### config.mk
export PLATFORM = ihp-sg13g2
export DESIGN_NAME = inert_spi_mstr
export DESIGN_NICKNAME = d
export VERILOG_FILES = /design/src/rtl/inert_spi_mstr.sv
export SDC_FILE = /design/constraint.sdc
export NUM_CORES = 1
export LEC_CHECK = 0
export BUFFER_PORTS_ARGS = -buffer_cell sg13g2_buf_2
export CELL_PAD_IN_SITES_DETAIL_PLACEMENT = 1
export CELL_PAD_IN_SITES_GLOBAL_PLACEMENT = 1
export CORE_ASPECT_RATIO = 0.7
export CORE_MARGIN = 22
export CORE_UTILIZATION = 37
export CTS_CLUSTER_DIAMETER = 150
export DETAILED_ROUTE_END_ITERATION = 12
export PLACE_DENSITY = 0.64
export SLEW_MARGIN = 40
export SYNTH_ARGS = -nofsm -noshare
export SYNTH_HDL_FRONTEND = slang
export SYNTH_SLANG_ARGS = --single-unit
### constraint.sdc
create_clock -name clk -period 2.3 [get_ports clk]
set_input_delay 0 -clock clk [delete_from_list [all_inputs] [get_ports clk]]
set_output_delay 0 -clock clk [all_outputs]
set_load 0.1 [all_outputs]
### src/rtl/inert_spi_mstr.sv
// 16-bit SPI mode-3 master for the inertial sensor: shifts cmd out MSB-first while capturing MISO.
// Optional SPI_BUSY_ERR_EN adds a busy_err pulse for wrt requests that arrive mid-transaction.
module inert_spi_mstr #(
  parameter int DIV_W = 5
) (
  input  logic        clk,
  input  logic        rst_n,
  input  logic        wrt,
  input  logic [15:0] cmd,
  output logic        done,
  output logic [15:0] rd_data,
  output logic        SS_n,
  output logic        SCLK,
  output logic        MOSI,
  input  logic        MISO
`ifdef SPI_BUSY_ERR_EN
  ,
  output logic        busy_err
`endif
);

  typedef enum logic [1:0] {IDLE, FRONT, SHIFT, BACK} state_t;

  // Front porch starts three quarters into a period so the first fall comes after 2^(DIV_W-2) clks.
  localparam logic [DIV_W-1:0] CNT_FRONT = DIV_W'(3 << (DIV_W - 2));
  localparam logic [DIV_W-1:0] CNT_SMPL  = DIV_W'((1 << (DIV_W - 1)) - 1);
  localparam logic [DIV_W-1:0] CNT_ALL   = '1;
  localparam logic [DIV_W-1:0] CNT_ONE   = DIV_W'(1);

  state_t           state;
  logic [DIV_W-1:0] cnt;
  logic [15:0]      shft;
  logic             smpl;
  logic [4:0]       bit_cnt;

  assign SCLK = (state == IDLE) ? 1'b1 : cnt[DIV_W-1];
  assign MOSI = shft[15];

  always_ff @(posedge clk or negedge rst_n) begin
    if (!rst_n) begin
      state   <= IDLE;
      cnt     <= '0;
      shft    <= '0;
      smpl    <= 1'b0;
      bit_cnt <= '0;
      done    <= 1'b0;
      SS_n    <= 1'b1;
      rd_data <= '0;
    end else begin
      case (state)
        IDLE: begin
          if (wrt) begin
            shft    <= cmd;
            done    <= 1'b0;
            SS_n    <= 1'b0;
            cnt     <= CNT_FRONT;
            bit_cnt <= '0;
            state   <= FRONT;
          end
        end
        FRONT: begin
          cnt <= cnt + CNT_ONE;
          if (cnt == CNT_ALL) state <= SHIFT;
        end
        SHIFT: begin
          cnt <= cnt + CNT_ONE;
          if (cnt == CNT_SMPL) begin
            smpl    <= MISO;
            bit_cnt <= bit_cnt + 5'd1;
            if (bit_cnt == 5'd15) state <= BACK;
          end
          if (cnt == CNT_ALL) shft <= {shft[14:0], smpl};
        end
        BACK: begin
          // SCLK stays high here; only the last sample still needs shifting in.
          cnt <= cnt + CNT_ONE;
          if (cnt == CNT_ALL) begin
            shft    <= {shft[14:0], smpl};
            rd_data <= {shft[14:0], smpl};
            done    <= 1'b1;
            SS_n    <= 1'b1;
            cnt     <= '0;
            state   <= IDLE;
          end
        end
        default: state <= IDLE;
      endcase
    end
  end

`ifdef SPI_BUSY_ERR_EN
  always_ff @(posedge clk or negedge rst_n) begin
    if (!rst_n) busy_err <= 1'b0;
    else        busy_err <= wrt && (state != IDLE);
  end
`endif

endmodule

==> results of run 1 <==
timing repair:
action,4_1_cts,5_1_grt
hold buffers,17,0
hold endpoints to repair,17,0
setup endpoints to repair,0,0
flip-flops by register name (all words and copies together), names as in the netlist:
| name | flops |
|---|---|
| rd_data | 16 |
| shft | 16 |
| bit_cnt | 5 |
| cnt | 5 |
| state | 2 |
| SS_n | 1 |
| done | 1 |
| smpl | 1 |
final timing paths:
path	from	endpoint	slack, ns	cells past startpoint
setup / recovery	cnt[3]	rd_data[14]	1.05	5
hold / removal	rst_n	done	0.02	1
setup reg to reg	cnt[3]	rd_data[14]	1.05	5
hold reg to reg	rd_data[2]	rd_data[2]	0.32	1
max in group asynchronous	rst_n	rd_data[13]	1.56	4
min in group clk	wrt	SS_n	0.03	3
cells in the mapped netlist:
library cell,n
nor2b_2,1
nor2b_1,1
a21oi_1,2
a21o_1,3
nand3_1,5
nor3_2,1
nor4_1,1
xnor2_1,3
nor3_1,1
nor2_1,24
nand2_2,2
nand4_1,2
buf_1,2
nor2_2,1
buf_4,4
buf_2,1
o21ai_1,9
and3_1,3
and2_1,3
inv_2,1
a221oi_1,17
nand3b_1,1
or2_1,2
nand2b_1,1
xor2_1,1
mux2_1,21
nand2_1,5
dfrbpq_1,47
a22oi_1,1
inv_1,23
power breakdown:
| part | total (mW) | switching [mW] | internal, mW |
|---|---|---|---|
| logic | 0.0452 | 0.0191 | 0.0261 |
| clock network | 0.326 | 0.180 | 0.145 |
| registers | 1.05 | 0.000612 | 1.05 |
layout by cell type, fill, tap and decap left out:
master,count
a21o_1,3
a21oi_1,2
a221oi_1,17
a22oi_1,1
and2_1,3
and3_1,3
buf_1,14
buf_2,40
buf_4,9
dfrbpq_1,47
dlygate4sd3_1,17
inv_1,24
inv_2,1
mux2_1,21
nand2_1,5
nand2_2,2
nand2b_1,1
nand3_1,5
nand3b_1,1
nand4_1,2
nor2_1,24
nor2_2,1
nor2b_1,1
nor2b_2,1
nor3_1,1
nor3_2,1
nor4_1,1
o21ai_1,9
or2_1,2
xnor2_1,3
xor2_1,1
logic make-up (layout without fill, tap and decap cells):
| kind of cell | count (synthesis) | count (layout) | share of synthesized area |
|---|---|---|---|
| simple gates | 54 | 54 | 0.124 |
| flops | 47 | 47 | 0.602 |
| compound gates | 32 | 32 | 0.103 |
| buf+inv | 31 | 105 | 0.0560 |
| mux | 21 | 21 | 0.0996 |
| xor+xnor | 4 | 4 | 0.0152 |
critical path, cell delays in order (launching register included):
cell	delay, ns
dfrbpq_1	0.23
nand3_1	0.14
nor3_2	0.24
nand2_2	0.14
buf_1	0.20
mux2_1	0.17
layer usage:
layer	part of all wire	GRT usage	vias up
Metal1	-	-	842
Metal2	0.53	0.132	770
Metal3	0.46	0.0823	12
Metal4	0.0062	0	0
Metal5	0	0	-
layout make-up:
type,count,area share
Inverter,24,0.0287
Clock inverter,1,0.00118
Timing Repair Buffer,71,0.161
Clock buffer,9,0.0283
Sequential cell,47,0.498
Multi-Input combinational cell,111,0.283
metrics by stage:
step | power [mW] | hold WS, ns | utilization
final | 1.42 | 0.0220 | 0.458
after floorplan | 1.06 | 0.0970 | -
after CTS | 1.43 | 0.0212 | 0.458
after global placement | 1.09 | 0.191 | 0.417
after global routing | 1.46 | 0.0142 | 0.458
after detailed placement | 1.09 | 0.192 | 0.417
==> run summary, run 1 <==
Final Critical Period = 1.25 ns
post-synthesis cell count = 189
# IOs = 40
drt wl/cell = 29.6 µm
final cycle utilization of the critical path = 0.545
total iterations of the first detailed-routing run = 4
chip height = 129 µm
Slew @ Worst Pin = 0.245 ns
HP Class = in2async
ANT nets after route = 0
synthesized area per cell = 20.2 µm²
Final Non-Filler Cells = 263
Setup crit end kind = register
CTS Buf Count = 9
final setup margin = 1.05 ns
# diodes = 0
clk_skew = 0.00486 ns
Post-Synthesis Cell Area = 3820 µm²
CTS clock-pin slew for the worst setup and hold paths = 0.05 ns
Tapcells = 0
Max IR drop VDD = 2.66 mV
wire length on Metal2 = 4130 µm
fraction of layout cells with a size suffix above 1 = 0.209
Synth area leader = dfrbpq_1
Syn Nets = 209
worst skew pair latency = 0.23 ns
# port buffers = 39
Yosys cell types = 30
setup TNS = 0 ns
area of the multi-input gates = 1310 µm²
post-CTS sizing = 0
largest net degree at the start of global routing = 9
Final Instance Area = 4620 µm²
Peak Freq = 0.798 GHz
Register Area = 2300 µm²
post-DP HPWL = 5720 µm
dpl cell area = 4210 µm²
Layout fillers = 669
placed insts = 236
Vias/cell = 6.17
DRT iter0 DRCs = 82
max-fanout violation count = 0
synth-to-layout area growth = 20.8%
Crit Path Category = reg2reg
CP Launch Type = register
grt ovf = 0
Core ar. = 10100 µm²
# clock sinks = 47
GP Congestion = 0.468
clock tree from TritonCTS = built
Die ar. = 21400 µm²
Residual DRC = 0
GRT Total Usage = 0.0520
CTS H-tree depth = 3
Setup WS pre-CTS = 1.04 ns
MaxCap Viol Count = 0
row count = 22
status = completed
die width = 166 µm
CTS root buf = buf_4
final WL = 7780 µm
Net count, final = 284
Synth area leaders = dfrbpq_1, mux2_1, a221oi_1
Metal3 wire len = 3590 µm
Via Count = 1624
Worst Path Required = 2.42 ns
Seq/Total Area, Yosys = 0.602
unrepaired setup endpoints after global routing = no
post-synth top area share = 0.602
initial antenna violation count = 0
CTS max path bufs = 2
max-slew violation count = 0
Data arrival, critical path = 1.37 ns
pwr dens = 307 nW/µm²
Hold Vio Cnt, Final = 0
max_slew headroom = 0.902
#FFs+latches synth = 47
length of routed Metal4 wiring = 48 µm
initial core utilization = 0.379
global-route wire length before repair = 12000 µm
Max FO, Critical Path = 8
final setup fails = 0
YS warnings = 1
leak pwr = 350 nW
vias in the first global route = 1802
Post-CTS Repair Setup Buffers = 0
Power figures use the tool's default switching activity.
==> run 2, diff against run 1 <==
==> constraint.sdc (replaced) <==
create_clock -name clk -period 1.21 [get_ports clk]
set_input_delay 0 -clock clk [delete_from_list [all_inputs] [get_ports clk]]
set_output_delay 0 -clock clk [all_outputs]
set_load 0.1 [all_outputs]
==> run summary, run 2 (synthesized netlist as in run 1, its figures left out) <==
Peak Freq = 0.871 GHz (+9.1%)
synth-to-layout area growth = 24.7%
HP Class = in2async
Setup crit end kind = register
CTS max path bufs = 2 (unchanged)
reg-to-reg endpoint = bit_cnt[4]
Seq pwr share = 0.741 (+0.003)
max-slew violation count = 0 (unchanged)
# clock sinks = 47 (unchanged)
sw power = 0.370 mW (+85%)
Sw Share = 0.138 (-0.00327)
max_slew headroom = 0.899 (-0.00299)
GRT Total Usage = 0.0535 (+0.00152)
Final Critical Period = 1.15 ns (-0.105 ns)
reg2reg path depth = 6 (+1)
Slew @ Worst Pin = 0.253 ns (+0.00751 ns)
ANT nets after route = 0 (unchanged)
reg2reg start = cnt[4]
Setup WS pre-CTS = 0.0648 ns (-0.978 ns)
r2r setup slk = 0.06 ns (-0.99 ns)
final setup margin = 0.0619 ns (-0.985 ns)
# port buffers = 39 (unchanged)
Die ar. = 21400 µm² (unchanged)
Residual DRC = 0 (unchanged)
Logic pwr share = 0.033 (about the same)
Max IR drop VDD = 9.69 mV (+260%)
initial core utilization = 0.379 (unchanged)
die width = 166 µm (unchanged)
Max FO, Critical Path = 4 (-4)
Net count, final = 302 (+6.3%)
final setup fails = 0 (unchanged)
Pint = 2.32 mW (+90%)
CTS root buf = buf_4
Crit Path Category = reg2reg
Tapcells = 0 (unchanged)
MaxCap Viol Count = 0 (unchanged)
Data arrival, critical path = 1.27 ns (-0.10 ns)
Final Non-Filler Cells = 281 (+6.8%)
pwr dens = 563 nW/µm² (+84%)
Vias/cell = 5.83 (-5.6%)
Hold Vio Cnt, Final = 0 (unchanged)
chip height = 129 µm (unchanged)
Pwr Total = 2.69 mW (+89%)
hold slack = 0.0224 ns (+0.000367 ns)
fraction of layout cells with a size suffix above 1 = 0.217 (+0.00796)
total iterations of the first detailed-routing run = 4 (unchanged)
CP Launch Type = register
drt wl/cell = 27.8 µm (-5.9%)
initial antenna violation count = 0 (unchanged)
Core ar. = 10100 µm² (unchanged)
most frequent cells in the layout = dfrbpq_1, buf_2, buf_1
largest net degree at the start of global routing = 9 (unchanged)
final cycle utilization of the critical path = 0.949 (+0.404)
Clk pwr share = 0.226 (-0.004)
CTS clock-pin slew for the worst setup and hold paths = 0.05 ns (about the same)
Via Count = 1638 (+0.86%)
unrepaired setup endpoints after global routing = no
grt ovf = 0 (unchanged)
vias in the first global route = 1883 (+4.5%)
CTS Buf Count = 9 (unchanged)
setup TNS = 0 ns (unchanged)
worst skew pair latency = 0.23 ns (about the same)
final WL = 7820 µm (+0.58%)
# IOs = 40 (unchanged)
max-fanout violation count = 0 (unchanged)
commonest non-fill, non-tap cell in the layout = dfrbpq_1
post-DP HPWL = 5800 µm (+1.4%)
clock tree from TritonCTS = built
DRT iter0 DRCs = 82 (unchanged)
Worst Path Required = 1.33 ns (-1.09 ns)
top flop regs = rd_data (16), shft (16)
placed insts = 247 (+4.7%)
CTS H-tree depth = 3 (unchanged)
row count = 22 (unchanged)
Layout fillers = 660 (-1.3%)
leak pwr = 338 nW (-3.5%)
clk_skew = 0.00689 ns (+0.00203 ns)
global-route wire length before repair = 12300 µm (+2.6%)
status = completed
GP Congestion = 0.469 (+0.24%)
# diodes = 0 (unchanged)
==> run 2: cell count changes in the layout (fill, tap and decap cells not counted) <==
cell,delta
buf_1,+13
buf_2,+4
buf_4,+1
dfrbpq_1,-1
dfrbpq_2,+1
==> run 2: through the flow <==
step | instance area [µm²] | util
4_1_cts | 4710 | 0.466
3_3_place_gp | 4290 | 0.425
6_report | 4770 | 0.472
2_1_floorplan | 3820 | -
5_1_grt | 4770 | 0.472
3_5_place_dp | 4290 | 0.425
==> run 2: power by group through the flow <==
stage          logic (mW)  clock network [mW]  registers, mW
2_1_floorplan     0.00309                   0           2.02
3_3_place_gp       0.0540                   0           2.02
3_5_place_dp       0.0549                   0           2.02
4_1_cts            0.0890               0.626           1.99
5_1_grt            0.0963               0.677           1.99
6_report           0.0879               0.608           1.99
==> run 2: layer usage <==
layer	vias up	wire, µm	GRT usage
Metal1	884	-	-
Metal2	743	4180	0.131
Metal3	11	3610	0.0880
Metal4	0	37	0
Metal5	-	0	0
==> run 2: worst max-delay path by stage <==
stage / start / end / slack (ns) / depth (start not counted)
2_1_floorplan: cnt[3] / bit_cnt[4] / 0.22 / 4
3_3_place_gp: cnt[2] / bit_cnt[4] / 0.10 / 4
6_report: cnt[4] / bit_cnt[4] / 0.06 / 6
5_1_grt: cnt[4] / bit_cnt[4] / 0.01 / 6
3_5_place_dp: cnt[2] / rd_data[14] / 0.06 / 5
4_1_cts: cnt[2] / rd_data[14] / 0.05 / 5
==> run 2: worst max-delay path: stages (launching register included) <==
cell	delay (ns)
dfrbpq_1	0.18
buf_1	0.10
nor2b_1	0.16
nand4_1	0.17
buf_2	0.13
nor3_1	0.12
mux2_1	0.18
==> run 2: layout make-up <==
type,count,area (µm²),share of cell area
clock buffer,9,131,0.0274
clock inverter,1,5.44,0.00114
inverter,24,132,0.0278
multi-input combinational,111,1310,0.274
sequential,47,2300,0.483
timing repair buffer,89,887,0.186
==> run 2: what timing repair did <==
item / 4_1_cts / 5_1_grt
setup buffers: 0 / 7
hold buffers: 17 / 0
gates resized for setup: 0 / 3
endpoints found under the hold margin: 17 / 0
endpoints found under the setup margin: 0 / 27
==> run 3, diff against run 2 <==
--- a/config.mk
+++ b/config.mk
@@ -14,6 +14,7 @@
 export CTS_CLUSTER_DIAMETER = 150
 export DETAILED_ROUTE_END_ITERATION = 12
 export PLACE_DENSITY = 0.64
+export RECOVER_POWER = 25
 export SLEW_MARGIN = 40
 export SYNTH_ARGS = -nofsm -noshare
 export SYNTH_HDL_FRONTEND = slang
==> run summary, run 3 (synthesized netlist as in run 1, its figures left out) <==
status = completed
leak pwr = 338 nW (about the same)
commonest non-fill, non-tap cell in the layout = dfrbpq_1
Pwr Total = 2.69 mW (about the same)
Metal3 Use GR = 0.0880 (unchanged)
# diodes = 0 (unchanged)
Final Critical Period = 1.15 ns (+0.000000100 ns)
Slew @ Worst Pin = 0.253 ns (unchanged)
Layout fillers = 661 (+0.15%)
CTS root buf = buf_4
CTS Buf Count = 9 (unchanged)
row count = 22 (unchanged)
clk_skew = 0.00689 ns (unchanged)
CP max-delay cell = dfrbpq_1
fraction of layout cells with a size suffix above 1 = 0.214 (-0.00356)
CTS clock-pin slew for the worst setup and hold paths = 0.05 ns (about the same)
reg2reg start = cnt[4]
final cycle utilization of the critical path = 0.949 (about the same)
sw power = 0.370 mW (about the same)
Via Count = 1638 (unchanged)
Crit Path Category = reg2reg
CTS max path bufs = 2 (unchanged)
final setup fails = 0 (unchanged)
final WL = 7820 µm (about the same)
CP cell instances = buf_1 > nor2b_1 > nand4_1 > buf_2 > nor3_1 > mux2_1
# port buffers = 39 (unchanged)
pwr dens = 563 nW/µm² (about the same)
CP Launch Type = register
synth-to-layout area growth = 24.6% (about the same)
Sw Share = 0.138 (about the same)
# IOs = 40 (unchanged)
chip height = 129 µm (unchanged)
worst skew pair latency = 0.23 ns (about the same)
Die ar. = 21400 µm² (unchanged)
Worst Path Required = 1.33 ns (about the same)
die width = 166 µm (unchanged)
HP Class = in2reg
Logic pwr share = 0.033 (about the same)
Clk pwr share = 0.226 (about the same)
initial core utilization = 0.379 (unchanged)
Hold Crit Start = wrt
drt wl/cell = 27.8 µm (about the same)
Tapcells = 0 (unchanged)
setup TNS = 0 ns (unchanged)
MaxCap Viol Count = 0 (unchanged)
max_slew headroom = 0.899 (unchanged)
Most Crowded Layer GR = Metal2
global-route wire length before repair = 12300 µm (unchanged)
Setup crit end kind = register
max-fanout violation count = 0 (unchanged)
Peak Freq = 0.871 GHz (unchanged)
Hold Vio Cnt, Final = 0 (unchanged)
vias in the first global route = 1883 (unchanged)
Core ar. = 10100 µm² (unchanged)
top flop regs = rd_data (16), shft (16)
initial antenna violation count = 0 (unchanged)
GP Congestion = 0.469 (unchanged)
CTS H-tree depth = 3 (unchanged)
max-slew violation count = 0 (unchanged)
CP max stage delay = 0.18 ns (about the same)
Data arrival, critical path = 1.27 ns (about the same)
total iterations of the first detailed-routing run = 4 (unchanged)
Residual DRC = 0 (unchanged)
ANT nets after route = 0 (unchanged)
Setup crit start = cnt[4]
most frequent cells in the layout = dfrbpq_1, buf_2, buf_1
GRT Total Usage = 0.0535 (unchanged)
clock tree from TritonCTS = built
Net count, final = 302 (unchanged)
Pint = 2.32 mW (about the same)
routing usage on Metal2 = 0.131 (unchanged)
Max FO, Critical Path = 4 (unchanged)
Seq pwr share = 0.741 (about the same)
Max IR drop VDD = 9.69 mV (about the same)
DRT iter0 DRCs = 82 (unchanged)
# clock sinks = 47 (unchanged)
largest net degree at the start of global routing = 9 (unchanged)
unrepaired setup endpoints after global routing = no
Vias/cell = 5.83 (unchanged)
grt ovf = 0 (unchanged)
Metal4 usage = 0 (unchanged)
post-DP HPWL = 5800 µm (unchanged)
run 3: cell count changes in the layout (fill, tap and decap cells not counted):
cell   previous run  this run
buf_1            27        28
buf_2            44        43
run 3: final cells by class:
cell class,count,area [µm²],share of cell area
clock buffers,9,131,0.0274
clock inverters,1,5.44,0.00114
inverters,24,132,0.0278
multi-input cells,111,1310,0.274
flip-flops and latches,47,2300,0.483
repair buffers,89,885,0.186
run 3: metrics by stage:
stage	hold slack (ns)	cells	setup WS [ns]	utilization	instance area [µm²]
floorplan	0.0970	189	0.220	-	3820
global placement	0.186	247	0.102	0.425	4290
detailed placement	0.192	247	0.0648	0.425	4290
CTS	0.0237	274	0.0479	0.466	4710
global route	0.0251	281	0.0114	0.472	4770
finish	0.0281	281	0.0619	0.472	4770
run 3: power groups by stage:
stage	Clock (mW)	Combinational (mW)	Sequential (mW)
detailed placement	0	0.0549	2.02
global route	0.677	0.0959	1.99
global placement	0	0.0540	2.02
floorplan	0	0.00309	2.02
CTS	0.626	0.0890	1.99
finish	0.608	0.0874	1.99
run 3: worst max-delay path: cells and delay by family (launching register included):
kind,cells,cell delay [ns]
buffers and inverters,2,0.23
DFF,1,0.18
muxes,1,0.18
and+or+nand+nor,3,0.45
run 3: worst paths after layout:
kind / to / slack (ns) / cells after the start
worst min register to register: SS_n / 0.31 / 2
min in group asynchronous: shft[1] / 0.12 / 1
worst min-delay path: SS_n / 0.03 / 3
worst max-delay path: bit_cnt[4] / 0.06 / 6
max in group asynchronous: rd_data[12] / 0.73 / 3
worst max register to register: bit_cnt[4] / 0.06 / 6
run 3: repair_timing:
item	in CTS	in global routing
setup buffers	0	7
gates resized for setup	0	3
hold endpoints to repair	17	0
setup endpoints to repair	0	27
hold buffers	17	0
run 3: metal layers:
metal / wire length (µm) / vias to the layer above
Metal1: - / 884
Metal2: 4170 / 743
Metal3: 3610 / 11
Metal4: 40 / 0
Metal5: 0 / -
